This run uses the IHP SG13G2 PDK with a modified .lib file. The gates' delay, capacitance and power values were changed, so the results differ from those of the original IHP SG13G2. The other PDK files (.lef, .gds, wire RC) are unchanged.

## config.mk

```make
export PLATFORM = ihp-sg13g2
export DESIGN_NAME = bcd_display_loader_flat
export DESIGN_NICKNAME = d
export VERILOG_FILES = /design/src/rtl/bcd_display_loader_if.sv /design/src/rtl/bcd_display_loader.sv /design/src/flat_wrapper.sv
export SDC_FILE = /design/constraint.sdc
export NUM_CORES = 1
export LEC_CHECK = 0
export BUFFER_PORTS_ARGS = -buffer_cell sg13g2_buf_2
export CAP_MARGIN = 20
export CELL_PAD_IN_SITES_DETAIL_PLACEMENT = 1
export CELL_PAD_IN_SITES_GLOBAL_PLACEMENT = 1
export CORE_ASPECT_RATIO = 1.2
export CORE_MARGIN = 18
export CORE_UTILIZATION = 53
export CTS_BUF_LIST = sg13g2_buf_4 sg13g2_buf_8
export CTS_CLUSTER_DIAMETER = 150
export DETAILED_ROUTE_END_ITERATION = 6
export GPL_TIMING_DRIVEN = 0
export HOLD_SLACK_MARGIN = 0.15
export LIB_FILES = /design/modified/sg13g2_stdcell_typ_1p20V_25C.lib
export PLACE_DENSITY_LB_ADDON = 0.3
export SETUP_SLACK_MARGIN = 0.3
export SKIP_CTS_REPAIR_TIMING = 1
export SLEW_MARGIN = 20
export SYNTH_ARGS = -nofsm -noshare
export SYNTH_HDL_FRONTEND = slang
export SYNTH_SLANG_ARGS = --single-unit
```

## constraint.sdc

```tcl
create_clock -name clk -period 4 [get_ports clk]
set_clock_uncertainty 0.2 [all_clocks]
set_input_delay 0.2 -clock clk [delete_from_list [all_inputs] [get_ports clk]]
set_output_delay 0.2 -clock clk [all_outputs]
set_load 0.01 [all_outputs]
```

## src/rtl/bcd_display_loader_if.sv

```systemverilog
// bcd_display_loader_if: start/value request plus display-core write port
interface bcd_display_loader_if #(
  parameter int BIN_W = 27,
  parameter int DIGITS = 8,
  parameter int SEL_W = $clog2(DIGITS)
);
  logic start;
  logic [BIN_W-1:0] bin_in;
  logic busy;
  logic done;
  logic ovf;
  logic [SEL_W-1:0] sel;
  logic [3:0] num;
  logic write;
  modport master (output start, bin_in, input busy, done, ovf, sel, num, write);
  modport slave (input start, bin_in, output busy, done, ovf, sel, num, write);
endinterface

```

## src/rtl/bcd_display_loader.sv

```systemverilog
// bcd_display_loader: binary to BCD by double dabble, then one digit write per cycle
module bcd_display_loader #(
  parameter int BIN_W = 27,
  parameter int DIGITS = 8
) (
  input logic clk,
  input logic reset,
  bcd_display_loader_if.slave bus
);
  localparam int SEL_W = $clog2(DIGITS);
  localparam int CNT_W = $clog2(BIN_W);
  localparam int BCD_W = 4 * DIGITS;

  function automatic longint unsigned max_val();
    longint unsigned p = 1;
    for (int i = 0; i < DIGITS; i++) p = p * 10;
    return p - 1;
  endfunction

  localparam longint unsigned MAX = max_val();

  typedef enum logic [1:0] {IDLE, CONVERT, WRITE, DONE} state_t;

  state_t state, state_d;
  logic [BIN_W-1:0] shift, shift_d;
  logic [BCD_W-1:0] bcd, bcd_d, adj;
  logic [CNT_W-1:0] cnt, cnt_d;
  logic [SEL_W-1:0] idx, idx_d, sel, sel_d;
  logic [3:0] num, num_d;
  logic ovf, ovf_d, busy, busy_d, done, done_d, write, write_d;

  assign bus.busy = busy;
  assign bus.done = done;
  assign bus.ovf = ovf;
  assign bus.sel = sel;
  assign bus.num = num;
  assign bus.write = write;

  // Register state, datapath and all outputs
  always_ff @(posedge clk or negedge reset) begin
    if (!reset) begin
      state <= IDLE;
      shift <= '0;
      bcd <= '0;
      cnt <= '0;
      idx <= '0;
      sel <= '0;
      num <= '0;
      ovf <= 1'b0;
      busy <= 1'b0;
      done <= 1'b0;
      write <= 1'b0;
    end else begin
      state <= state_d;
      shift <= shift_d;
      bcd <= bcd_d;
      cnt <= cnt_d;
      idx <= idx_d;
      sel <= sel_d;
      num <= num_d;
      ovf <= ovf_d;
      busy <= busy_d;
      done <= done_d;
      write <= write_d;
    end
  end

  // Next state and next register values; nibbles >=5 get +3 before each shift
  always_comb begin
    state_d = state;
    shift_d = shift;
    bcd_d = bcd;
    cnt_d = cnt;
    idx_d = idx;
    sel_d = sel;
    num_d = num;
    ovf_d = ovf;
    busy_d = busy;
    done_d = 1'b0;
    write_d = 1'b0;
    adj = bcd;
    for (int i = 0; i < DIGITS; i++)
      adj[4*i +: 4] = bcd[4*i +: 4] >= 4'd5 ? bcd[4*i +: 4] + 4'd3 : bcd[4*i +: 4];
    case (state)
      IDLE: if (bus.start) begin
        state_d = CONVERT;
        shift_d = bus.bin_in;
        bcd_d = '0;
        cnt_d = '0;
        ovf_d = 64'(bus.bin_in) > MAX;
        busy_d = 1'b1;
      end
      CONVERT: begin
        {bcd_d, shift_d} = {adj, shift} << 1;
        cnt_d = cnt + 1'b1;
        idx_d = '0;
        state_d = cnt == CNT_W'(BIN_W - 1) ? WRITE : CONVERT;
      end
      WRITE: begin
        write_d = 1'b1;
        sel_d = idx;
        num_d = ovf ? 4'hF : bcd[{idx, 2'b00} +: 4];
        idx_d = idx + 1'b1;
        state_d = idx == SEL_W'(DIGITS - 1) ? DONE : WRITE;
      end
      default: begin
        done_d = 1'b1;
        busy_d = 1'b0;
        state_d = IDLE;
      end
    endcase
  end
endmodule

```

## src/flat_wrapper.sv

```systemverilog
// flat-port wrapper written by rule: the top's interface ports become plain ports
module bcd_display_loader_flat 
#(
  parameter int BIN_W = 27,
  parameter int DIGITS = 8
)
  (clk, reset, bus_start, bus_bin_in, bus_busy, bus_done, bus_ovf, bus_sel, bus_num, bus_write);
  bcd_display_loader_if #(.BIN_W(BIN_W), .DIGITS(DIGITS)) bus_i ();
  input logic clk;
  input logic reset;
  input wire logic [$bits(bus_i.start)-1:0] bus_start;
  input wire logic [$bits(bus_i.bin_in)-1:0] bus_bin_in;
  output wire logic [$bits(bus_i.busy)-1:0] bus_busy;
  output wire logic [$bits(bus_i.done)-1:0] bus_done;
  output wire logic [$bits(bus_i.ovf)-1:0] bus_ovf;
  output wire logic [$bits(bus_i.sel)-1:0] bus_sel;
  output wire logic [$bits(bus_i.num)-1:0] bus_num;
  output wire logic [$bits(bus_i.write)-1:0] bus_write;
  assign bus_i.start = bus_start;
  assign bus_i.bin_in = bus_bin_in;
  assign bus_busy = bus_i.busy;
  assign bus_done = bus_i.done;
  assign bus_ovf = bus_i.ovf;
  assign bus_sel = bus_i.sel;
  assign bus_num = bus_i.num;
  assign bus_write = bus_i.write;
  bcd_display_loader #(.BIN_W(BIN_W), .DIGITS(DIGITS)) u_core (.clk(clk), .reset(reset), .bus(bus_i));
endmodule
```

## ihp-sg13g2_excerpts/config.mk

```make
# Excerpt of ihp-sg13g2/config.mk
# The design's config.mk overrides what is set with ?=.
export DONT_USE_CELLS += \
sg13g2_lgcp_1 \
sg13g2_sighold \
sg13g2_slgcp_1 \
sg13g2_dfrbp_2
export IO_PLACER_V ?= Metal2
export IO_PLACER_H ?= Metal3
export MIN_ROUTING_LAYER    ?= Metal2
export MAX_ROUTING_LAYER    ?= Metal5
```

## ihp-sg13g2_excerpts/tech.lef

```lef
# Excerpt of ihp-sg13g2/lef/sg13g2_tech.lef
LAYER Metal2
  TYPE ROUTING ;
  DIRECTION VERTICAL ;
  PITCH 0.48 ;
  WIDTH 0.20 ;
END Metal2
LAYER Metal3
  TYPE ROUTING ;
  DIRECTION HORIZONTAL ;
  PITCH 0.42 ;
  WIDTH 0.20 ;
END Metal3
LAYER Metal4
  TYPE ROUTING ;
  DIRECTION VERTICAL ;
  PITCH 0.48 ;
  WIDTH 0.20 ;
END Metal4
LAYER Metal5
  TYPE ROUTING ;
  DIRECTION HORIZONTAL ;
  PITCH 0.42 ;
  WIDTH 0.20 ;
END Metal5
# Excerpt of ihp-sg13g2/lef/sg13g2_stdcell.lef
SITE CoreSite
  CLASS CORE ;
  SIZE 0.48 BY 3.78 ;
END CoreSite
```

## ihp-sg13g2_excerpts/setRC.tcl

```tcl
# Excerpt of ihp-sg13g2/setRC.tcl
# kohm/um and pF/um, for estimates until the routed wires are extracted.
set_layer_rc -layer Metal2 -resistance 2.53519E-03 -capacitance 1.69121E-04
set_layer_rc -layer Metal3 -resistance 1.54329E-03 -capacitance 1.82832E-04
set_layer_rc -layer Metal4 -resistance 6.31424E-04 -capacitance 1.66454E-04
set_layer_rc -layer Metal5 -resistance 6.84051E-04 -capacitance 8.57431E-05
set_wire_rc -signal -resistance 2.07259E-03 -capacitance 1.73072E-04
set_wire_rc -clock -resistance 2.48603E-03 -capacitance 1.44812E-04
```

## ihp-sg13g2_excerpts/modified/cells.lib

```liberty
/* modified .lib: these are not the original PDK's values */
/* Excerpt of the modified library that the flow read. It holds, for a selection of cell families,
   the type with the most instances after synthesis of the first run. Some cells of the worst setup
   path after synthesis of the first run are included. Delay tables are given for some arcs of that
   path, cut to the rows and columns near its slews and loads. Where several tables fit an arc's
   edges, the slowest sets its delay; tables that set no delay on this path are left out. Further
   tables are examples, with their first few index points only. Everything else is left out. */
/* /design/modified/sg13g2_stdcell_typ_1p20V_25C.lib (modified) */
library (sg13g2_stdcell_typ_1p20V_25C) {
  delay_model : table_lookup;
  capacitive_load_unit (1,pf);
  leakage_power_unit : "1pW";
  time_unit : "1ns";
  voltage_unit : "1V";
  nom_voltage : 1.2;
  power_lut_template (POWER_7x7ds1) {
    variable_1 : input_transition_time;
    variable_2 : total_output_net_capacitance;
  }
  lu_table_template (TIMING_DELAY_7x7ds1) {
    variable_1 : input_net_transition;
    variable_2 : total_output_net_capacitance;
  }
  power_lut_template (passive_POWER_7x1ds1) {
    variable_1 : input_transition_time;
  }
  cell (sg13g2_a21o_1) {
    area : 12.7008;
    pin (X) {
      direction : "output";
      function : "((A1*A2)+B1)";
      timing () {
        related_pin : "A2";
        timing_sense : positive_unate;
        timing_type : combinational;
        when : "!B1";
        cell_rise (TIMING_DELAY_7x7ds1) {
          index_1 ("0.0186, 0.0966");
          index_2 ("0.001, 0.0234");
          values ( \
            "0.109251, 0.200309", \
            "0.152105, 0.243709" \
          );
        }
      }
    }
    pin (A1) {
      direction : "input";
      capacitance : 0.0026904;
    }
    pin (A2) {
      direction : "input";
      capacitance : 0.00277927;
    }
    pin (B1) {
      direction : "input";
      capacitance : 0.00260531;
    }
  }
  cell (sg13g2_a21oi_1) {
    area : 9.072;
    cell_leakage_power : 139.662;
    pin (Y) {
      direction : "output";
      function : "!((A1*A2)+B1)";
      internal_power () {
        related_pin : "B1";
        rise_power (POWER_7x7ds1) {
          index_1 ("0.0186, 0.0966");
          index_2 ("0.001, 0.0234");
          values ( \
            "0.00348355, 0.00417859", \
            "0.00339122, 0.00379202" \
          );
        }
      }
    }
    pin (A1) {
      direction : "input";
      capacitance : 0.00298378;
    }
    pin (A2) {
      direction : "input";
      capacitance : 0.003019;
    }
    pin (B1) {
      direction : "input";
      capacitance : 0.00284951;
    }
  }
  cell (sg13g2_and2_1) {
    area : 9.072;
    cell_leakage_power : 206.415;
    pin (X) {
      direction : "output";
      function : "(A*B)";
      timing () {
        related_pin : "A";
        timing_sense : positive_unate;
        timing_type : combinational;
        cell_rise (TIMING_DELAY_7x7ds1) {
          index_1 ("0.0186, 0.0966");
          index_2 ("0.001, 0.0234, 0.039");
          values ( \
            "0.0623196, 0.126977, 0.168058", \
            "0.092578, 0.15815, 0.19916" \
          );
        }
      }
    }
    pin (A) {
      direction : "input";
      capacitance : 0.00221203;
    }
    pin (B) {
      direction : "input";
      capacitance : 0.00220642;
    }
  }
  cell (sg13g2_buf_1) {
    area : 7.2576;
    cell_leakage_power : 125.761;
    pin (X) {
      direction : "output";
      function : "A";
    }
    pin (A) {
      direction : "input";
      capacitance : 0.00212759;
    }
  }
  cell (sg13g2_buf_16) {
    area : 45.36;
    pin (X) {
      direction : "output";
      function : "A";
      timing () {
        related_pin : "A";
        timing_sense : positive_unate;
        timing_type : combinational;
        cell_rise (TIMING_DELAY_7x7ds1) {
          index_1 ("0.0186, 0.0966");
          index_2 ("0.001, 0.3744");
          values ( \
            "0.0861932, 0.200111", \
            "0.144159, 0.259915" \
          );
        }
      }
    }
    pin (A) {
      direction : "input";
      capacitance : 0.0160269;
    }
  }
  cell (sg13g2_buf_8) {
    area : 23.5872;
    pin (X) {
      direction : "output";
      function : "A";
      timing () {
        related_pin : "A";
        timing_sense : positive_unate;
        timing_type : combinational;
        cell_rise (TIMING_DELAY_7x7ds1) {
          index_1 ("0.0966, 0.174, 0.3294");
          index_2 ("0.001, 0.1872");
          values ( \
            "0.144265, 0.25825", \
            "0.182145, 0.299154", \
            "0.23692, 0.360802" \
          );
        }
      }
    }
    pin (A) {
      direction : "input";
      capacitance : 0.00805183;
    }
  }
  cell (sg13g2_dfrbpq_1) {
    area : 48.9888;
    cell_leakage_power : 633.04;
    pin (Q) {
      direction : "output";
      function : "IQ";
      timing () {
        related_pin : "CLK";
        timing_sense : non_unate;
        timing_type : rising_edge;
        cell_fall (TIMING_DELAY_7x7ds1) {
          index_1 ("0.0186, 0.0966, 0.174");
          index_2 ("0.001, 0.0234");
          values ( \
            "0.175885, 0.238395", \
            "0.218759, 0.281412", \
            "0.247582, 0.310202" \
          );
        }
      }
    }
    pin (CLK) {
      direction : "input";
      capacitance : 0.00321283;
      internal_power () {
        rise_power (passive_POWER_7x1ds1) {
          index_1 ("0.0186, 0.0966");
          values ( \
            "0.0150236, 0.0144983" \
          );
        }
      }
    }
    pin (D) {
      direction : "input";
      capacitance : 0.00164676;
    }
    pin (RESET_B) {
      direction : "input";
      capacitance : 0.00590053;
    }
    ff (IQ,IQN) {
      clear : "RESET_B'";
      clocked_on : "CLK";
      next_state : "D";
    }
  }
  cell (sg13g2_inv_1) {
    area : 5.4432;
    cell_leakage_power : 93.8748;
    pin (Y) {
      direction : "output";
      function : "!(A)";
      timing () {
        related_pin : "A";
        timing_sense : negative_unate;
        timing_type : combinational;
        cell_rise (TIMING_DELAY_7x7ds1) {
          index_1 ("0.0186, 0.0966");
          index_2 ("0.001, 0.0234, 0.039");
          values ( \
            "0.0215929, 0.0891417, 0.134544", \
            "0.0418251, 0.133748, 0.180959" \
          );
        }
      }
    }
    pin (A) {
      direction : "input";
      capacitance : 0.00289612;
    }
  }
  cell (sg13g2_mux2_1) {
    area : 18.144;
    cell_leakage_power : 283.29;
    pin (X) {
      direction : "output";
      function : "(!S*A0)+(S*A1)";
      timing () {
        related_pin : "A0";
        timing_sense : positive_unate;
        timing_type : combinational;
        cell_rise (TIMING_DELAY_7x7ds1) {
          index_1 ("0.0186, 0.0966, 0.174");
          index_2 ("0.001, 0.0234, 0.039");
          values ( \
            "0.0660981, 0.125182, 0.16232", \
            "0.0958103, 0.155173, 0.192392", \
            "0.116029, 0.176139, 0.213477" \
          );
        }
      }
    }
    pin (A0) {
      direction : "input";
      capacitance : 0.00272494;
    }
    pin (A1) {
      direction : "input";
      capacitance : 0.00282692;
    }
    pin (S) {
      direction : "input";
      capacitance : 0.0049493;
    }
  }
  cell (sg13g2_nand2_1) {
    area : 7.2576;
    cell_leakage_power : 73.121;
    pin (Y) {
      direction : "output";
      function : "!(A*B)";
      timing () {
        related_pin : "A";
        timing_sense : negative_unate;
        timing_type : combinational;
        cell_rise (TIMING_DELAY_7x7ds1) {
          index_1 ("0.0186, 0.0966, 0.174");
          index_2 ("0.001, 0.0234");
          values ( \
            "0.0274888, 0.105101", \
            "0.0528838, 0.156711", \
            "0.065557, 0.197603" \
          );
        }
      }
    }
    pin (A) {
      direction : "input";
      capacitance : 0.00239532;
    }
    pin (B) {
      direction : "input";
      capacitance : 0.00247184;
    }
  }
  cell (sg13g2_nor2_1) {
    area : 7.2576;
    cell_leakage_power : 118.581;
    pin (Y) {
      direction : "output";
      function : "!(A+B)";
      timing () {
        related_pin : "A";
        timing_sense : negative_unate;
        timing_type : combinational;
        cell_rise (TIMING_DELAY_7x7ds1) {
          index_1 ("0.0186, 0.0966");
          index_2 ("0.001, 0.0234, 0.039");
          values ( \
            "0.0364947, 0.150438, 0.228546", \
            "0.0570812, 0.177515, 0.255885" \
          );
        }
      }
    }
    pin (A) {
      direction : "input";
      capacitance : 0.00282783;
    }
    pin (B) {
      direction : "input";
      capacitance : 0.00271473;
    }
  }
  cell (sg13g2_o21ai_1) {
    area : 9.072;
    cell_leakage_power : 124.107;
    pin (Y) {
      direction : "output";
      function : "!((A1+A2)*B1)";
      timing () {
        related_pin : "A1";
        timing_sense : negative_unate;
        timing_type : combinational;
        cell_rise (TIMING_DELAY_7x7ds1) {
          index_1 ("0.0186, 0.0966");
          index_2 ("0.001, 0.0234, 0.039");
          values ( \
            "0.0768677, 0.257171, 0.380632", \
            "0.109651, 0.294437, 0.418223" \
          );
        }
      }
      internal_power () {
        related_pin : "B1";
        rise_power (POWER_7x7ds1) {
          index_1 ("0.0186, 0.0966, 0.174");
          index_2 ("0.001, 0.0234");
          values ( \
            "0.0027273, 0.00355435", \
            "0.00248032, 0.00317425", \
            "0.0027191, 0.0029413" \
          );
        }
      }
    }
    pin (A1) {
      direction : "input";
      capacitance : 0.00289953;
    }
    pin (A2) {
      direction : "input";
      capacitance : 0.00287292;
    }
    pin (B1) {
      direction : "input";
      capacitance : 0.00276028;
    }
  }
  cell (sg13g2_or2_1) {
    area : 9.072;
    cell_leakage_power : 98.8097;
    pin (X) {
      direction : "output";
      function : "(A+B)";
      timing () {
        related_pin : "A";
        timing_sense : positive_unate;
        timing_type : combinational;
        cell_rise (TIMING_DELAY_7x7ds1) {
          index_1 ("0.0186, 0.0966, 0.174");
          index_2 ("0.001, 0.0234, 0.039");
          values ( \
            "0.049039, 0.106437, 0.144223", \
            "0.0813714, 0.139224, 0.177057", \
            "0.102222, 0.160832, 0.198629" \
          );
        }
      }
    }
    pin (A) {
      direction : "input";
      capacitance : 0.0029625;
    }
    pin (B) {
      direction : "input";
      capacitance : 0.00275654;
    }
  }
  cell (sg13g2_xnor2_1) {
    area : 14.5152;
    cell_leakage_power : 280.464;
    pin (Y) {
      direction : "output";
      function : "!(A^B)";
      timing () {
        related_pin : "A";
        timing_sense : non_unate;
        timing_type : combinational;
        cell_rise (TIMING_DELAY_7x7ds1) {
          index_1 ("0.0186, 0.0966, 0.174");
          index_2 ("0.001, 0.0234, 0.039");
          values ( \
            "0.0462367, 0.158453, 0.234895", \
            "0.0696471, 0.185796, 0.262547", \
            "0.0841901, 0.209412, 0.286827" \
          );
        }
      }
    }
    pin (A) {
      direction : "input";
      capacitance : 0.00483474;
    }
    pin (B) {
      direction : "input";
      capacitance : 0.00437595;
    }
  }
}
```

Results with the modified .lib:
**Yosys cells after proc, flatten, opt, wreduce, memory -nomap -nowiden**

Index checks and enable logic that the tools add are counted.

- Memory bits (writable): 0
- Latch bits: 0
- Memories kept: 0
- Memory bits (read-only): 0
- Input port bits: 30
- Logic and storage cells: 69
- Output and inout port bits: 11
- Register bits: 80

- Divide/modulo/power cells: 0
- Reduce and logical (&&, ||, !) cells: 8
- Shifts and indexed selects: 1
- $mul: 0
- $lt $le $gt $ge: 9
- Add/sub/neg operators: 10
- Eq/ne operators: 5
- Mux-type cells: 24
- Bitwise logic cells: 1

Operators by type and width:

| kind | number |
|---|---|
| $pmux 32 s2 | 1 |
| $pmux 27 s2 | 1 |
| $ge 4x3->1 const B | 8 |
| $mux 32 | 1 |
| $mux 4 | 8 |
| $shiftx 32x6->4 | 1 |
| $add 4x2->4 const B | 7 |
| $gt 27x27->1 const B | 1 |
| $mux 27 | 1 |
| $pmux 5 s2 | 1 |
| $pmux 2 s3 | 1 |
| $pmux 3 s2 | 1 |
| $reduce_and 2->1 | 3 |
| $add 5x1->5 const B | 1 |
| $eq 5x5->1 const B | 1 |
| $mux 5 | 1 |
| $mux 1 | 4 |
| $mux 2 | 2 |
| $reduce_bool 2->1 | 2 |
| $add 3x1->3 const B | 1 |
| $add 3x2->3 const B | 1 |
| $eq 3x3->1 const B | 1 |
| $mux 3 | 1 |
| $reduce_or 3->1 | 1 |
| other kinds (7) | 7 |

**Logic depth before layout (Yosys ltp)**

Gate-level depths: netlist of the first run.

- Word-level depth: 4
- Gate-level depth with buffers: 7
- Gate-level depth less buffers: 4

**Worst setup path after synthesis of the first run**

OpenSTA, ideal clock, no wires.

- Kind: reg2reg
- From: reg u_core.state[0]
- To: reg u_core.bcd[22]
- Cell stages (with the launch flop): 7
- Clock period less this slack: 1.345 ns
- Path buffers: 4
- Library setup time: 0.137 ns
- Setup slack: 2.655 ns
- Data arrival time: 1.008 ns
- Required time: 3.663 ns
- Cell sequence: dfrbpq_1 > buf_8 > o21ai_1 > buf_8 > buf_16 > buf_16 > a21o_1

- Longest elaborated chain between the ends: 3
- Elaborated cells between the ends (all ways): 6
- Classes of those cells: 2 x eq/ne; 1 x mux; 3 x reduce/logical

Ends and longest elaborated chain:

| element | line | source |
|---|---|---|
| start, declared | bcd_display_loader.sv:24 | `state_t state, state_d;` |
| start signal, assigned | bcd_display_loader.sv:54 | `state <= state_d;` |
| $eq 2x1->1 or $logic_not 2->1 (tied branches) | bcd_display_loader.sv:84 | `case (state)` |
| $reduce_bool 2->1 (no source line) or $ne 2x2->1 (tied branches) | n/a |  |
| $reduce_and 2->1 (no source line) | n/a |  |
| end signal, assigned | bcd_display_loader.sv:44 | `bcd <= '0;` |
| end signal, assigned | bcd_display_loader.sv:56 | `bcd <= bcd_d;` |
| end, declared | bcd_display_loader.sv:26 | `logic [BCD_W-1:0] bcd, bcd_d, adj;` |

Several ways; a longest one is shown, not always the timed one.
A chain may end at the register's enable or synchronous reset.

**Final worst setup path of the first run**

- From: reg u_core.state[1]
- To: reg u_core.ovf, in the netlist u_core.bus.ovf

- Longest elaborated chain between the ends: 2

Ends and longest elaborated chain:

| element | line | source |
|---|---|---|
| $logic_not 2->1 | bcd_display_loader.sv:84 |  |
| $reduce_and 2->1 (no source line) | n/a |  |
| end signal, assigned | bcd_display_loader.sv:61 | `ovf <= ovf_d;` |
| end, declared | bcd_display_loader.sv:30 | `logic ovf, ovf_d, busy, busy_d, done, done_d, write, write_d;` |

No other way between the ends.

**Use of the excerpt's cells after synthesis of the first run**

Cells by type:

| library cell | number | total area (µm²) |
|---|---|---|
| o21ai_1 | 81 | 734.8 |
| dfrbpq_1 | 80 | 3919.1 |
| nand2_1 | 52 | 377.4 |
| a21oi_1 | 44 | 399.2 |
| nor2_1 | 29 | 210.5 |
| and2_1 | 27 | 244.9 |
| inv_1 | 27 | 147.0 |
| buf_1 | 21 | 152.4 |
| buf_8 | 11 | 259.5 |
| xnor2_1 | 9 | 130.6 |
| or2_1 | 9 | 81.6 |
| a21o_1 | 6 | 76.2 |
| mux2_1 | 5 | 90.7 |
| buf_16 | 2 | 90.7 |
| types not in the excerpt (16) | 109 | 1233.0 |
| total | 512 | 8147.7 |

**Cell delays on the worst setup path before layout of the first run**

OpenSTA, ideal clock, no wires.

- Kind: reg2reg
- Clock arrival at the launching flip-flop: 0.0000 ns

Arcs:

| library cell | timing arc | edge in and out | slew at the input (ns) | fanout | load (pF) | arc delay (ns) |
|---|---|---|---|---|---|---|
| dfrbpq_1 | CLK->Q | rise->fall | 0.0000 | 1 | 0.0079 | 0.1850 |
| buf_8 | A->X | fall->fall | 0.0391 | 8 | 0.0196 | 0.1223 |
| o21ai_1 | A1->Y | fall->rise | 0.0364 | 1 | 0.0082 | 0.1425 |
| buf_8 | A->X | rise->rise | 0.1348 | 6 | 0.0436 | 0.1894 |
| buf_16 | A->X | rise->rise | 0.0613 | 10 | 0.0535 | 0.1341 |
| buf_16 | A->X | rise->rise | 0.0447 | 10 | 0.0292 | 0.1143 |
| a21o_1 | A2->X | rise->rise | 0.0346 | 1 | 0.0016 | 0.1206 |

- Data arrival time: 1.0081 ns
- Required time: 3.6630 ns
- Setup slack: 2.6550 ns

Results with the modified .lib:
==> results of run 1 <==
[metrics by stage]
stage	worst slack, ns	instances	power, uW
2_1_floorplan	2.65	512	3320
3_3_place_gp	1.56	552	3600
3_5_place_dp	1.60	593	3740
4_1_cts	1.55	610	4390
5_1_grt	1.24	641	4690
6_report	1.30	641	4490
[flip-flops by register name (all words and copies together), names as in the netlist]
| signal | flops |
|---|---|
| u_core.bus.done | 1 |
| u_core.bus.sel | 3 |
| u_core.bcd | 32 |
| u_core.bus.busy | 1 |
| u_core.cnt | 5 |
| u_core.bus.num | 4 |
| u_core.bus.write | 1 |
| u_core.shift | 27 |
| u_core.idx | 3 |
| u_core.bus.ovf | 1 |
| u_core.state | 2 |
[worst max-delay path, delay by kind of cell, from the launching register on]
family	cells	cell delay (ns)
DFF	1	0.23
and+or+nand+nor	3	0.41
buffers and inverters	4	1.60
AOI/OAI and AO/OA	1	0.12
[path summary, 6_finish.rpt]
kind                                          end  slack [ns]  depth (start not counted)
worst max-delay path               u_core.bus.ovf        1.30                          8
worst min-delay path            u_core.bus.sel[1]        0.14                          1
worst max register to register     u_core.bus.ovf        1.30                          8
worst min register to register  u_core.bus.sel[1]        0.14                          1
max in group asynchronous           u_core.bcd[6]        1.66                          6
min in group asynchronous          u_core.bcd[15]        0.60                          3
[cells by family (layout without fill, tap and decap cells)]
kind of cell | Yosys count | count (layout) | share of synthesized area
AOI/OAI and AO/OA | 153 | 153 | 0.178
DFF | 80 | 80 | 0.481
xor gates and xnor gates | 10 | 10 | 0.0178
buffers and inverters | 80 | 209 | 0.108
and+or+nand+nor | 180 | 180 | 0.185
muxes | 9 | 9 | 0.0298
[cells in the final DEF, fill, tap and decap left out]
| master | synthesis | routed |
|---|---|---|
| a21o_1 | 6 | 6 |
| a21oi_1 | 44 | 44 |
| a221oi_1 | 1 | 1 |
| a22oi_1 | 21 | 21 |
| and2_1 | 27 | 27 |
| and4_1 | 1 | 1 |
| buf_1 | 21 | 62 |
| buf_16 | 2 | 2 |
| buf_2 | 7 | 47 |
| buf_4 | 11 | 12 |
| buf_8 | 11 | 27 |
| dfrbpq_1 | 80 | 80 |
| dlygate4sd3_1 | 0 | 31 |
| inv_1 | 27 | 27 |
| inv_2 | 1 | 1 |
| mux2_1 | 5 | 5 |
| mux4_1 | 4 | 4 |
| nand2_1 | 52 | 52 |
| nand2b_1 | 27 | 27 |
| nand3_1 | 10 | 10 |
| nand3b_1 | 1 | 1 |
| nand4_1 | 2 | 2 |
| nor2_1 | 29 | 29 |
| nor2b_1 | 4 | 4 |
| nor3_1 | 14 | 14 |
| nor4_1 | 3 | 3 |
| o21ai_1 | 81 | 81 |
| or2_1 | 9 | 9 |
| or3_1 | 1 | 1 |
| xnor2_1 | 9 | 9 |
| xor2_1 | 1 | 1 |
[routing by layer]
metal,global-route usage,share of wire
Metal5,0,0.0015
Metal4,0.00615,0.082
Metal2,0.267,0.54
Metal3,0.138,0.37
[report_power, final]
part	switching (uW)	internal [uW]
sequential	124	2080
clock	233	422
combinational	751	885
total	1110	3380
[final cells by class]
cell class              count  area (um^2)
flip-flops and latches     80         3920
clock buffers              17          392
fillers                   951         5220
plain buffers              52          726
inverters                  28          154
repair buffers            112         1170
multi-input cells         352         3350
==> results.sh, run 1 <==
export IMPL_status="complete, but fails checks"
export IMPL_violations="design-rule violations, max-fanout violations"
export IMPL_metal3_wirelength_um=7910
export IMPL_detailedPlacementHpwl_um=13400
export IMPL_port_buffers=40
export IMPL_power_density_cell_area_nw_per_um2=463
export IMPL_rsz0062_at_grt="no"
export IMPL_avgViaCountPerCell=6.84
export IMPL_route_final_wire_length_um=21300
export IMPL_timing_max_transition_violations_final=0
export IMPL_yosys_cell_count_top_type="o21ai_1"
export IMPL_slowest_delay_ns=0.64
export IMPL_setup_total_negative_slack_ns=0
export IMPL_synthTopCellsByArea="dfrbpq_1 (48%), o21ai_1 (9.0%), a21oi_1 (4.9%)"
export IMPL_diodes=0
export IMPL_tritoncts_clock_tree="built"
export IMPL_clock_tree_htree_level_count=4
export IMPL_period_share=0.675
export IMPL_clk_buf_depth=2
export IMPL_cp_cell_sequence="buf_8, nor2_1, and2_1, buf_2, nand4_1, dlygate4sd3_1, o21ai_1, dlygate4sd3_1"
export IMPL_die_area_um2=25600
export IMPL_synth_nets=542
export IMPL_via_count=4385
export IMPL_boundary_pins=41
export IMPL_cell_area_synth_um2=8150
export IMPL_syn_area_per_cell_um2=15.9
export IMPL_critPathRequiredTime_ns=4.20
export IMPL_placed_cell_areas_um2=8810
export IMPL_design_area_um2=9710
export IMPL_hp_start="u_core.bus.sel[1]"
export IMPL_first_global_vias=4111
export IMPL_antenna_violations_before_repair=0
export IMPL_tritoncts_buffers=17
export IMPL_power_static_leakage_uw=0.411
export IMPL_worstPathMaxFanout=7
export IMPL_worst_slew_margin_rel=0.808
export IMPL_sum_of_overflow_across_all_layers_after_global_routing=0
export IMPL_clkTransAtPathRegs_ns=0.06
export IMPL_drcViolationCount=1
export IMPL_peak_ir_drop_on_the_vdd_network_uv=8210
export IMPL_gp_congestion=0.515
export IMPL_cp_arrival_ns=2.90
export IMPL_worst_setup_path_start_kind="flop"
export IMPL_critPathLaunch="u_core.state[1]"
export IMPL_hp_class="flop to flop"
export IMPL_endpoint_type_of_the_worst_setup_path="flop"
export IMPL_drive_gt1_frac=0.139
export IMPL_clkLatencyLatePin_ns=0.54
export IMPL_postSynth_topFlopCell="dfrbpq_1"
export IMPL_fp_dieH_um=172
export IMPL_drv_fanout=1
export IMPL_synth_cells_most_frequent="o21ai_1 (81), dfrbpq_1 (80), nand2_1 (52), a21oi_1 (44), nor2_1 (29)"
export IMPL_maximum_number_of_pins_on_one_net_before_global_route_repair=17
export IMPL_layout_nets=673
export IMPL_timing_critical_path_mode_cell="dlygate4sd3_1"
export IMPL_grt_use_total=0.0988
export IMPL_synth_sequential_area_ratio=0.481
export IMPL_timing_worst_slew_pin_value_ns=0.483
export IMPL_netlist_cell_type_count=30
export IMPL_wl_metal2_um=11600
export IMPL_grt_first_pass_wirelength_um=28300
export IMPL_fin_worst_hold_slack_ns=0.140
export IMPL_clockRootBuffer="buf_4"
export IMPL_synthCells=512
export IMPL_placeableCoreArea_um2=14900
export IMPL_yosysTopAreaCellShare=0.481
export IMPL_hold_viol_final=0
export IMPL_max_cap_violations=0
export IMPL_synth_top_area_cell="dfrbpq_1"
export IMPL_layout_area_overhead_vs_synth_pct=19.1
export IMPL_tap_cell_count=0
export IMPL_critical_path_slowest_cell="dlygate4sd3_1"
export IMPL_drt_wirelength_per_cell_um=33.2
export IMPL_ant_nets=0
export IMPL_site_row_count=35
export IMPL_dr_wl_metal4_um=1740
export IMPL_synth_yosys_warnings=1
export IMPL_critical_path_class="flop to flop"
export IMPL_final_min_clock_period_ns=2.70
export IMPL_max_clock_freq_mhz=370
export IMPL_die_width_um=149
export IMPL_detail_route_iter0_violations=352
export IMPL_initial_core_util=0.546
export IMPL_r2r_start="u_core.state[1]"
export IMPL_synth_ff_latch_count=80
export IMPL_drt_pass1_iter_count=7
export IMPL_fin_util=0.650
export IMPL_finalSetupViolations=0
export IMPL_cts_sinks=80
Note: power is estimated with default switching activity, not from simulation.
==> run 2: changes to the inputs <==
--- a/config.mk
+++ b/config.mk
@@ -5,13 +5,14 @@
 export SDC_FILE = /design/constraint.sdc
 export NUM_CORES = 1
 export LEC_CHECK = 0
+export ABC_AREA = 1
 export BUFFER_PORTS_ARGS = -buffer_cell sg13g2_buf_2
 export CAP_MARGIN = 20
 export CELL_PAD_IN_SITES_DETAIL_PLACEMENT = 1
 export CELL_PAD_IN_SITES_GLOBAL_PLACEMENT = 1
 export CORE_ASPECT_RATIO = 1.2
 export CORE_MARGIN = 18
-export CORE_UTILIZATION = 53
+export CORE_UTILIZATION = 43
 export CTS_BUF_LIST = sg13g2_buf_4 sg13g2_buf_8
 export CTS_CLUSTER_DIAMETER = 150
 export DETAILED_ROUTE_END_ITERATION = 6
==> constraint.sdc (replaced) <==
create_clock -name clk -period 2.3 [get_ports clk]
set_clock_uncertainty 0.2 [all_clocks]
set_input_delay 0.115 -clock clk [delete_from_list [all_inputs] [get_ports clk]]
set_output_delay 0.115 -clock clk [all_outputs]
set_load 0.01 [all_outputs]
Results with the modified .lib:
==> results.sh, run 2 <==
export IMPL_status="complete, but fails checks"
export IMPL_clockRootBuffer="buf_8"
export IMPL_tap_cell_count=0
export IMPL_finalSetupViolations=0
export IMPL_reg2reg_to="u_core.shift[20]"
export IMPL_synth_yosys_warnings=1
export IMPL_initial_core_util=0.441
export IMPL_cp_arrival_ns=1.85
export IMPL_route_final_wire_length_um=18900
export IMPL_synth_top_area_cell="dfrbpq_1"
export IMPL_multi_input_gate_area_um2=3320
export IMPL_max_cap_violations=0
export IMPL_timing_worst_slew_pin_value_ns=0.432
export IMPL_synth_sequential_area_ratio=0.459
export IMPL_tritoncts_buffers=17
export IMPL_power_density_cell_area_nw_per_um2=856
export IMPL_fp_dieH_um=190
export IMPL_final_setup_worst_slack_ns=0.461
export IMPL_hold_viol_final=0
export IMPL_synth_nets=630
export IMPL_antenna_violations_before_repair=0
export IMPL_period_share=0.799
export IMPL_avgViaCountPerCell=5.76
export IMPL_endpoint_type_of_the_worst_setup_path="flop"
export IMPL_sum_of_overflow_across_all_layers_after_global_routing=0
export IMPL_drv_fanout=1
export IMPL_clkTransAtPathRegs_ns=0.05
export IMPL_detailedPlacementHpwl_um=14200
export IMPL_worst_slew_margin_rel=0.828
export IMPL_gr_max_usage_layer="Metal2"
export IMPL_gp_congestion=0.490
export IMPL_layout_nets=754
export IMPL_worst_setup_path_start_kind="flop"
export IMPL_clock_power_share=0.131
export IMPL_via_count=4159
export IMPL_r2r_slack_ns=0.46
export IMPL_timing_max_transition_violations_final=0
export IMPL_cts_sinks=80
export IMPL_first_global_vias=4362
export IMPL_port_buffers=40
export IMPL_rsz0062_at_grt="no"
export IMPL_grt_use_total=0.0810
export IMPL_power_internal_uw=6390
export IMPL_use_metal4=0.00358
export IMPL_grtUsagemetal3=0.116
export IMPL_critPathRequiredTime_ns=2.31
export IMPL_peak_ir_drop_on_the_vdd_network_uv=10200
export IMPL_layout_area_overhead_vs_synth_pct=18.0
export IMPL_fin_worst_hold_slack_ns=0.128
export IMPL_critical_path_end="u_core.shift[20]"
export IMPL_final_min_clock_period_ns=1.84
export IMPL_cell_area_synth_um2=8540
export IMPL_clkLatencyLatePin_ns=0.37
export IMPL_synthTopCellsByArea="dfrbpq_1 (46%), nor2_1 (12%), inv_1 (7.1%)"
export IMPL_violations="max-fanout violations"
export IMPL_drt_pass1_iter_count=4
export IMPL_clock_tree_htree_level_count=4
export IMPL_n_fill_cell=1372
export IMPL_detailedPlace_worstSlack_ns=-0.324
export IMPL_drcViolationCount=0
export IMPL_worstPathMaxFanout=8
export IMPL_grt_first_pass_wirelength_um=28500
export IMPL_drive_gt1_frac=0.187
export IMPL_most_common_cell_after_layout_fill_and_taps_aside="nor2_1"
export IMPL_fin_util=0.520
export IMPL_syn_area_per_cell_um2=14.2
export IMPL_number_of_cells_on_the_worst_reg_to_reg_path=8
export IMPL_layout_common_cells="nor2_1 (142), inv_1 (112), dfrbpq_1 (79)"
export IMPL_critical_path_class="flop to flop"
export IMPL_reg_top3="u_core.bcd (32), u_core.shift (27), u_core.cnt (5)"
export IMPL_synth_ff_latch_count=80
export IMPL_yosysTopAreaCellShare=0.459
export IMPL_maximum_number_of_pins_on_one_net_before_global_route_repair=17
export IMPL_critPathLaunch="u_core.state[0]"
export IMPL_synthCells=600
export IMPL_design_area_um2=10100
export IMPL_yosys_cell_count_top_type="nor2_1"
export IMPL_grtUsagemetal2=0.215
export IMPL_diodes=0
export IMPL_pwr_share_comb=0.389
export IMPL_r2r_start="u_core.state[0]"
export IMPL_detail_route_iter0_violations=220
export IMPL_netlist_cell_type_count=23
export IMPL_placeableCoreArea_um2=19400
export IMPL_synth_cells_most_frequent="nor2_1 (142), inv_1 (112), dfrbpq_1 (80), o21ai_1 (43), nand2_1 (38)"
export IMPL_max_reg_flops=32
export IMPL_registers_top_by_ff_count="u_core.bcd"
export IMPL_sequential_fraction_of_design_power=0.480
export IMPL_switching_part_of_the_total=0.259
export IMPL_boundary_pins=41
export IMPL_site_row_count=40
export IMPL_postSynth_topFlopCell="dfrbpq_1"
export IMPL_die_area_um2=31300
export IMPL_die_width_um=165
export IMPL_max_clock_freq_mhz=544
export IMPL_net_switching_power_uw=2230
export IMPL_clk_buf_depth=2
export IMPL_hp_class="flop to flop"
export IMPL_placed_cell_areas_um2=9170
export IMPL_drt_wirelength_per_cell_um=26.1
export IMPL_power_static_leakage_uw=0.736
export IMPL_tritoncts_clock_tree="built"
export IMPL_ant_nets=0
export IMPL_final_seq_area_um2=3920
run 2: changes by cell type in the layout (fill, tap and decap cells not counted), moves of 9 or more:
cell / previous run / this run
nor2_1: 29 / 142
inv_1: 27 / 112
buf_1: 62 / 24
o21ai_1: 81 / 43
and2_1: 27 / 0
nand2b_1: 27 / 1
nor2b_1: 4 / 26
nand2_1: 52 / 38
nor2_2: 0 / 13
a21oi_2: 0 / 11
nand2_2: 0 / 11
a21oi_1: 44 / 35
or2_1: 9 / 0
run 2: area by class of cell:
cell class                 instances  area share
clock buffer                      17      0.0398
sequential                        80       0.389
multi-input combinational        379       0.329
buffer                            24      0.0643
timing repair buffer             105       0.112
inverter                         117      0.0652
run 2: worst min-delay path by stage:
stage,start,to,slack (ns),depth (start not counted)
detailed placement,u_core.bus.sel[0],u_core.bus.sel[0],0.12,2
floorplan,reset,u_core.bcd[0],0.03,0
CTS,bus_bin_in[0],u_core.shift[0],-0.23,3
global placement,u_core.bus.sel[0],u_core.bus.sel[0],0.11,2
finish,u_core.bus.sel[0],u_core.bus.sel[0],0.13,2
global route,u_core.bus.sel[0],u_core.bus.sel[0],0.15,2
run 2: logic make-up (layout without fill, tap and decap cells):
group / Yosys count / after routing / share of synthesized area
XOR/XNOR: 9 / 9 / 0.0153
AND/OR/NAND/NOR: 262 / 262 / 0.247
AO/OA/AOI/OAI: 108 / 108 / 0.126
buffers and inverters: 141 / 263 / 0.153
flip-flops: 80 / 80 / 0.459
run 2: metrics by stage:
step	std cells	setup TNS (ns)	power, uW
6_report	722	0	8620
5_1_grt	722	0	9110
4_1_cts	694	-8.79	8600
3_5_place_dp	677	-7.95	7480
3_3_place_gp	640	-5.16	7170
2_1_floorplan	600	0	6560
run 2: critical path, stage by stage, from the launching register on:
cell,delay [ns]
dfrbpq_2,0.27
inv_4,0.05
a21oi_2,0.18
buf_16,0.20
buf_4,0.22
buf_8,0.17
buf_2,0.20
nand2_1,0.11
o21ai_1,0.07
run 2: power groups by stage:
stage          logic (uW)  registers, uW  clock network [uW]
3_3_place_gp         3000           4170                   0
5_1_grt              3720           4190                1200
3_5_place_dp         3300           4180                   0
6_report             3360           4140                1130
4_1_cts              3320           4140                1140
2_1_floorplan        2450           4110                   0
run 2: metal layers:
metal	vias to the layer above	part of all wire	wire (um)
Metal1	2166	-	-
Metal5	-	0.0032	61
Metal2	1924	0.58	10900
Metal4	3	0.041	782
Metal3	66	0.38	7140
==> run 3: changes to the inputs <==
==> constraint.sdc (replaced) <==
create_clock -name clk -period 1.6 [get_ports clk]
set_clock_uncertainty 0.2 [all_clocks]
set_input_delay 0.08 -clock clk [delete_from_list [all_inputs] [get_ports clk]]
set_output_delay 0.08 -clock clk [all_outputs]
set_load 0.01 [all_outputs]
Results with the modified .lib:
==> results.sh, run 3 (same netlist as run 2, synthesis figures left out) <==
export IMPL_r2r_start="u_core.state[0]"
export IMPL_fin_worst_hold_slack_ns=0.129
export IMPL_tap_cell_count=0
export IMPL_fp_dieH_um=190
export IMPL_worst_path_top_cell_family_by_delay="buffers and inverters"
export IMPL_grt_use_total=0.0810
export IMPL_drcViolationCount=0
export IMPL_timing_critical_path_mode_cell="buf_16"
export IMPL_detailedPlacementHpwl_um=14200
export IMPL_first_global_vias=4362
export IMPL_critPathRequiredTime_ns=1.59
export IMPL_final_min_clock_period_ns=1.65
export IMPL_drive_gt1_frac=0.321
export IMPL_endpoint_type_of_the_worst_setup_path="flop"
export IMPL_slowest_delay_ns=0.26
export IMPL_metal3_wirelength_um=8100
export IMPL_finalSetupViolations=10
export IMPL_clkTransAtPathRegs_ns=0.05
export IMPL_grt_first_pass_wirelength_um=28500
export IMPL_multi_input_gate_area_um2=3650
export IMPL_r2r_slack_ns=-0.05
export IMPL_layout_area_overhead_vs_synth_pct=38.6
export IMPL_drt_pass1_iter_count=4
export IMPL_die_area_um2=31300
export IMPL_port_buffers=40
export IMPL_power_static_leakage_uw=0.628
export IMPL_timing_worst_slew_pin_value_ns=0.435
export IMPL_numPlacedInstances=677
export IMPL_hp_start="u_core.bus.sel[0]"
export IMPL_tritoncts_buffers=17
export IMPL_layout_common_cells="nor2_1 (112), inv_1 (110), dfrbpq_1 (78)"
export IMPL_via_count=4574
export IMPL_drv_fanout=1
export IMPL_max_clock_freq_mhz=605
export IMPL_clockRootBuffer="buf_8"
export IMPL_period_share=1.03
export IMPL_worstPathMaxFanout=8
export IMPL_layoutNonFillerInstCount=756
export IMPL_hold_path_depth=2
export IMPL_clock_tree_htree_level_count=4
export IMPL_dr_wl_metal4_um=878
export IMPL_clk_buf_depth=2
export IMPL_clkLatencyLatePin_ns=0.37
export IMPL_cp_arrival_ns=1.65
export IMPL_worst_slew_margin_rel=0.827
export IMPL_max_cap_violations=0
export IMPL_placeableCoreArea_um2=19400
export IMPL_site_row_count=40
export IMPL_power_density_cell_area_nw_per_um2=1270
export IMPL_fin_util=0.611
export IMPL_violations="max-fanout violations, negative setup slack"
export IMPL_registers_top_by_ff_count="u_core.bcd"
export IMPL_worst_setup_path_start_kind="flop"
export IMPL_critical_path_slowest_cell="dfrbpq_2"
export IMPL_ant_nets=0
export IMPL_final_seq_area_um2=3920
export IMPL_number_of_cells_on_the_worst_reg_to_reg_path=8
export IMPL_maximum_number_of_pins_on_one_net_before_global_route_repair=17
export IMPL_rsz0062_at_grt="yes"
export IMPL_sum_of_overflow_across_all_layers_after_global_routing=0
export IMPL_hp_class="flop to flop"
export IMPL_route_final_wire_length_um=22600
export IMPL_critical_path_class="flop to flop"
export IMPL_reg2reg_to="u_core.shift[20]"
export IMPL_hold_path_endpoint="u_core.bus.sel[0]"
export IMPL_final_setup_worst_slack_ns=-0.0535
export IMPL_avgViaCountPerCell=6.05
export IMPL_status="complete, but fails checks"
export IMPL_initial_core_util=0.441
export IMPL_cp_cell_sequence="inv_4, a21oi_2, buf_16, buf_16, buf_16, buf_16, nand2_2, o21ai_1"
export IMPL_wl_metal2_um=13600
export IMPL_timing_max_transition_violations_final=0
export IMPL_most_common_cell_after_layout_fill_and_taps_aside="nor2_1"
export IMPL_gp_congestion=0.490
export IMPL_diodes=0
export IMPL_peak_ir_drop_on_the_vdd_network_uv=9980
export IMPL_die_width_um=165
export IMPL_drt_wirelength_per_cell_um=29.9
export IMPL_boundary_pins=41
export IMPL_detail_route_iter0_violations=293
export IMPL_cts_sinks=80
export IMPL_hold_viol_final=0
export IMPL_worst_path_buf_inv=5
export IMPL_reg_top3="u_core.bcd (32), u_core.shift (27), u_core.cnt (5)"
export IMPL_tritoncts_clock_tree="built"
export IMPL_antenna_violations_before_repair=0
export IMPL_n_fill_cell=1263
export IMPL_layout_nets=788
export IMPL_max_reg_flops=32
==> run 3: cell types whose count changed in the layout (fill, tap and decap cells not counted), sizes merged <==
cell	change
buf	+34
==> run 3: metrics by stage <==
step	setup WS [ns]	power, uW	setup TNS (ns)	cell area, um^2
final	-0.0535	15000	-0.116	11800
after CTS	-1.04	12400	-41.71	9570
after global routing	-0.127	15700	-1.61	11800
after detailed placement	-1.02	10800	-51.03	9170
after floorplan	0.322	9430	0	8540
after global placement	-0.756	10300	-58.36	8900
==> run 3: worst register-to-register path: cells and delay by family (launching register included) <==
family / cells / stage delay [ns]
buffers and inverters: 5 / 0.66
AO/OA/AOI/OAI: 2 / 0.30
flip-flops: 1 / 0.26
AND/OR/NAND/NOR: 1 / 0.07
==> run 3: final cells by class <==
class                           instances  share of cell area
Buffer                                 24              0.0693
Clock buffer                           17              0.0339
Inverter                              117              0.0570
Multi-Input combinational cell        379               0.308
Sequential cell                        80               0.331
Timing Repair Buffer                  139               0.201
==> run 3: how the worst max path moves through the flow <==
stage | endpoint | slack, ns | cells past startpoint | start
2_1_floorplan | u_core.shift[4] | 0.32 | 6 | u_core.state[0]
3_3_place_gp | u_core.bcd[3] | -0.76 | 1 | reset
3_5_place_dp | u_core.shift[8] | -1.02 | 9 | u_core.state[0]
4_1_cts | u_core.shift[12] | -1.04 | 9 | u_core.state[0]
5_1_grt | u_core.shift[20] | -0.13 | 8 | u_core.state[0]
6_report | u_core.shift[20] | -0.05 | 8 | u_core.state[0]
==> run 3: metal layers <==
metal,up-vias,GRT usage,part of all wire
Metal2,2204,0.215,0.60
Metal3,129,0.116,0.36
Metal4,0,0.00358,0.039
Metal1,2241,-,-
Metal5,-,0,0
==> run 3: report_power, final <==
| part | internal, uW | switching (uW) | total, uW |
|---|---|---|---|
| clock network | 1060 | 574 | 1640 |
| logic | 4450 | 2960 | 7410 |
| registers | 5570 | 411 | 5980 |
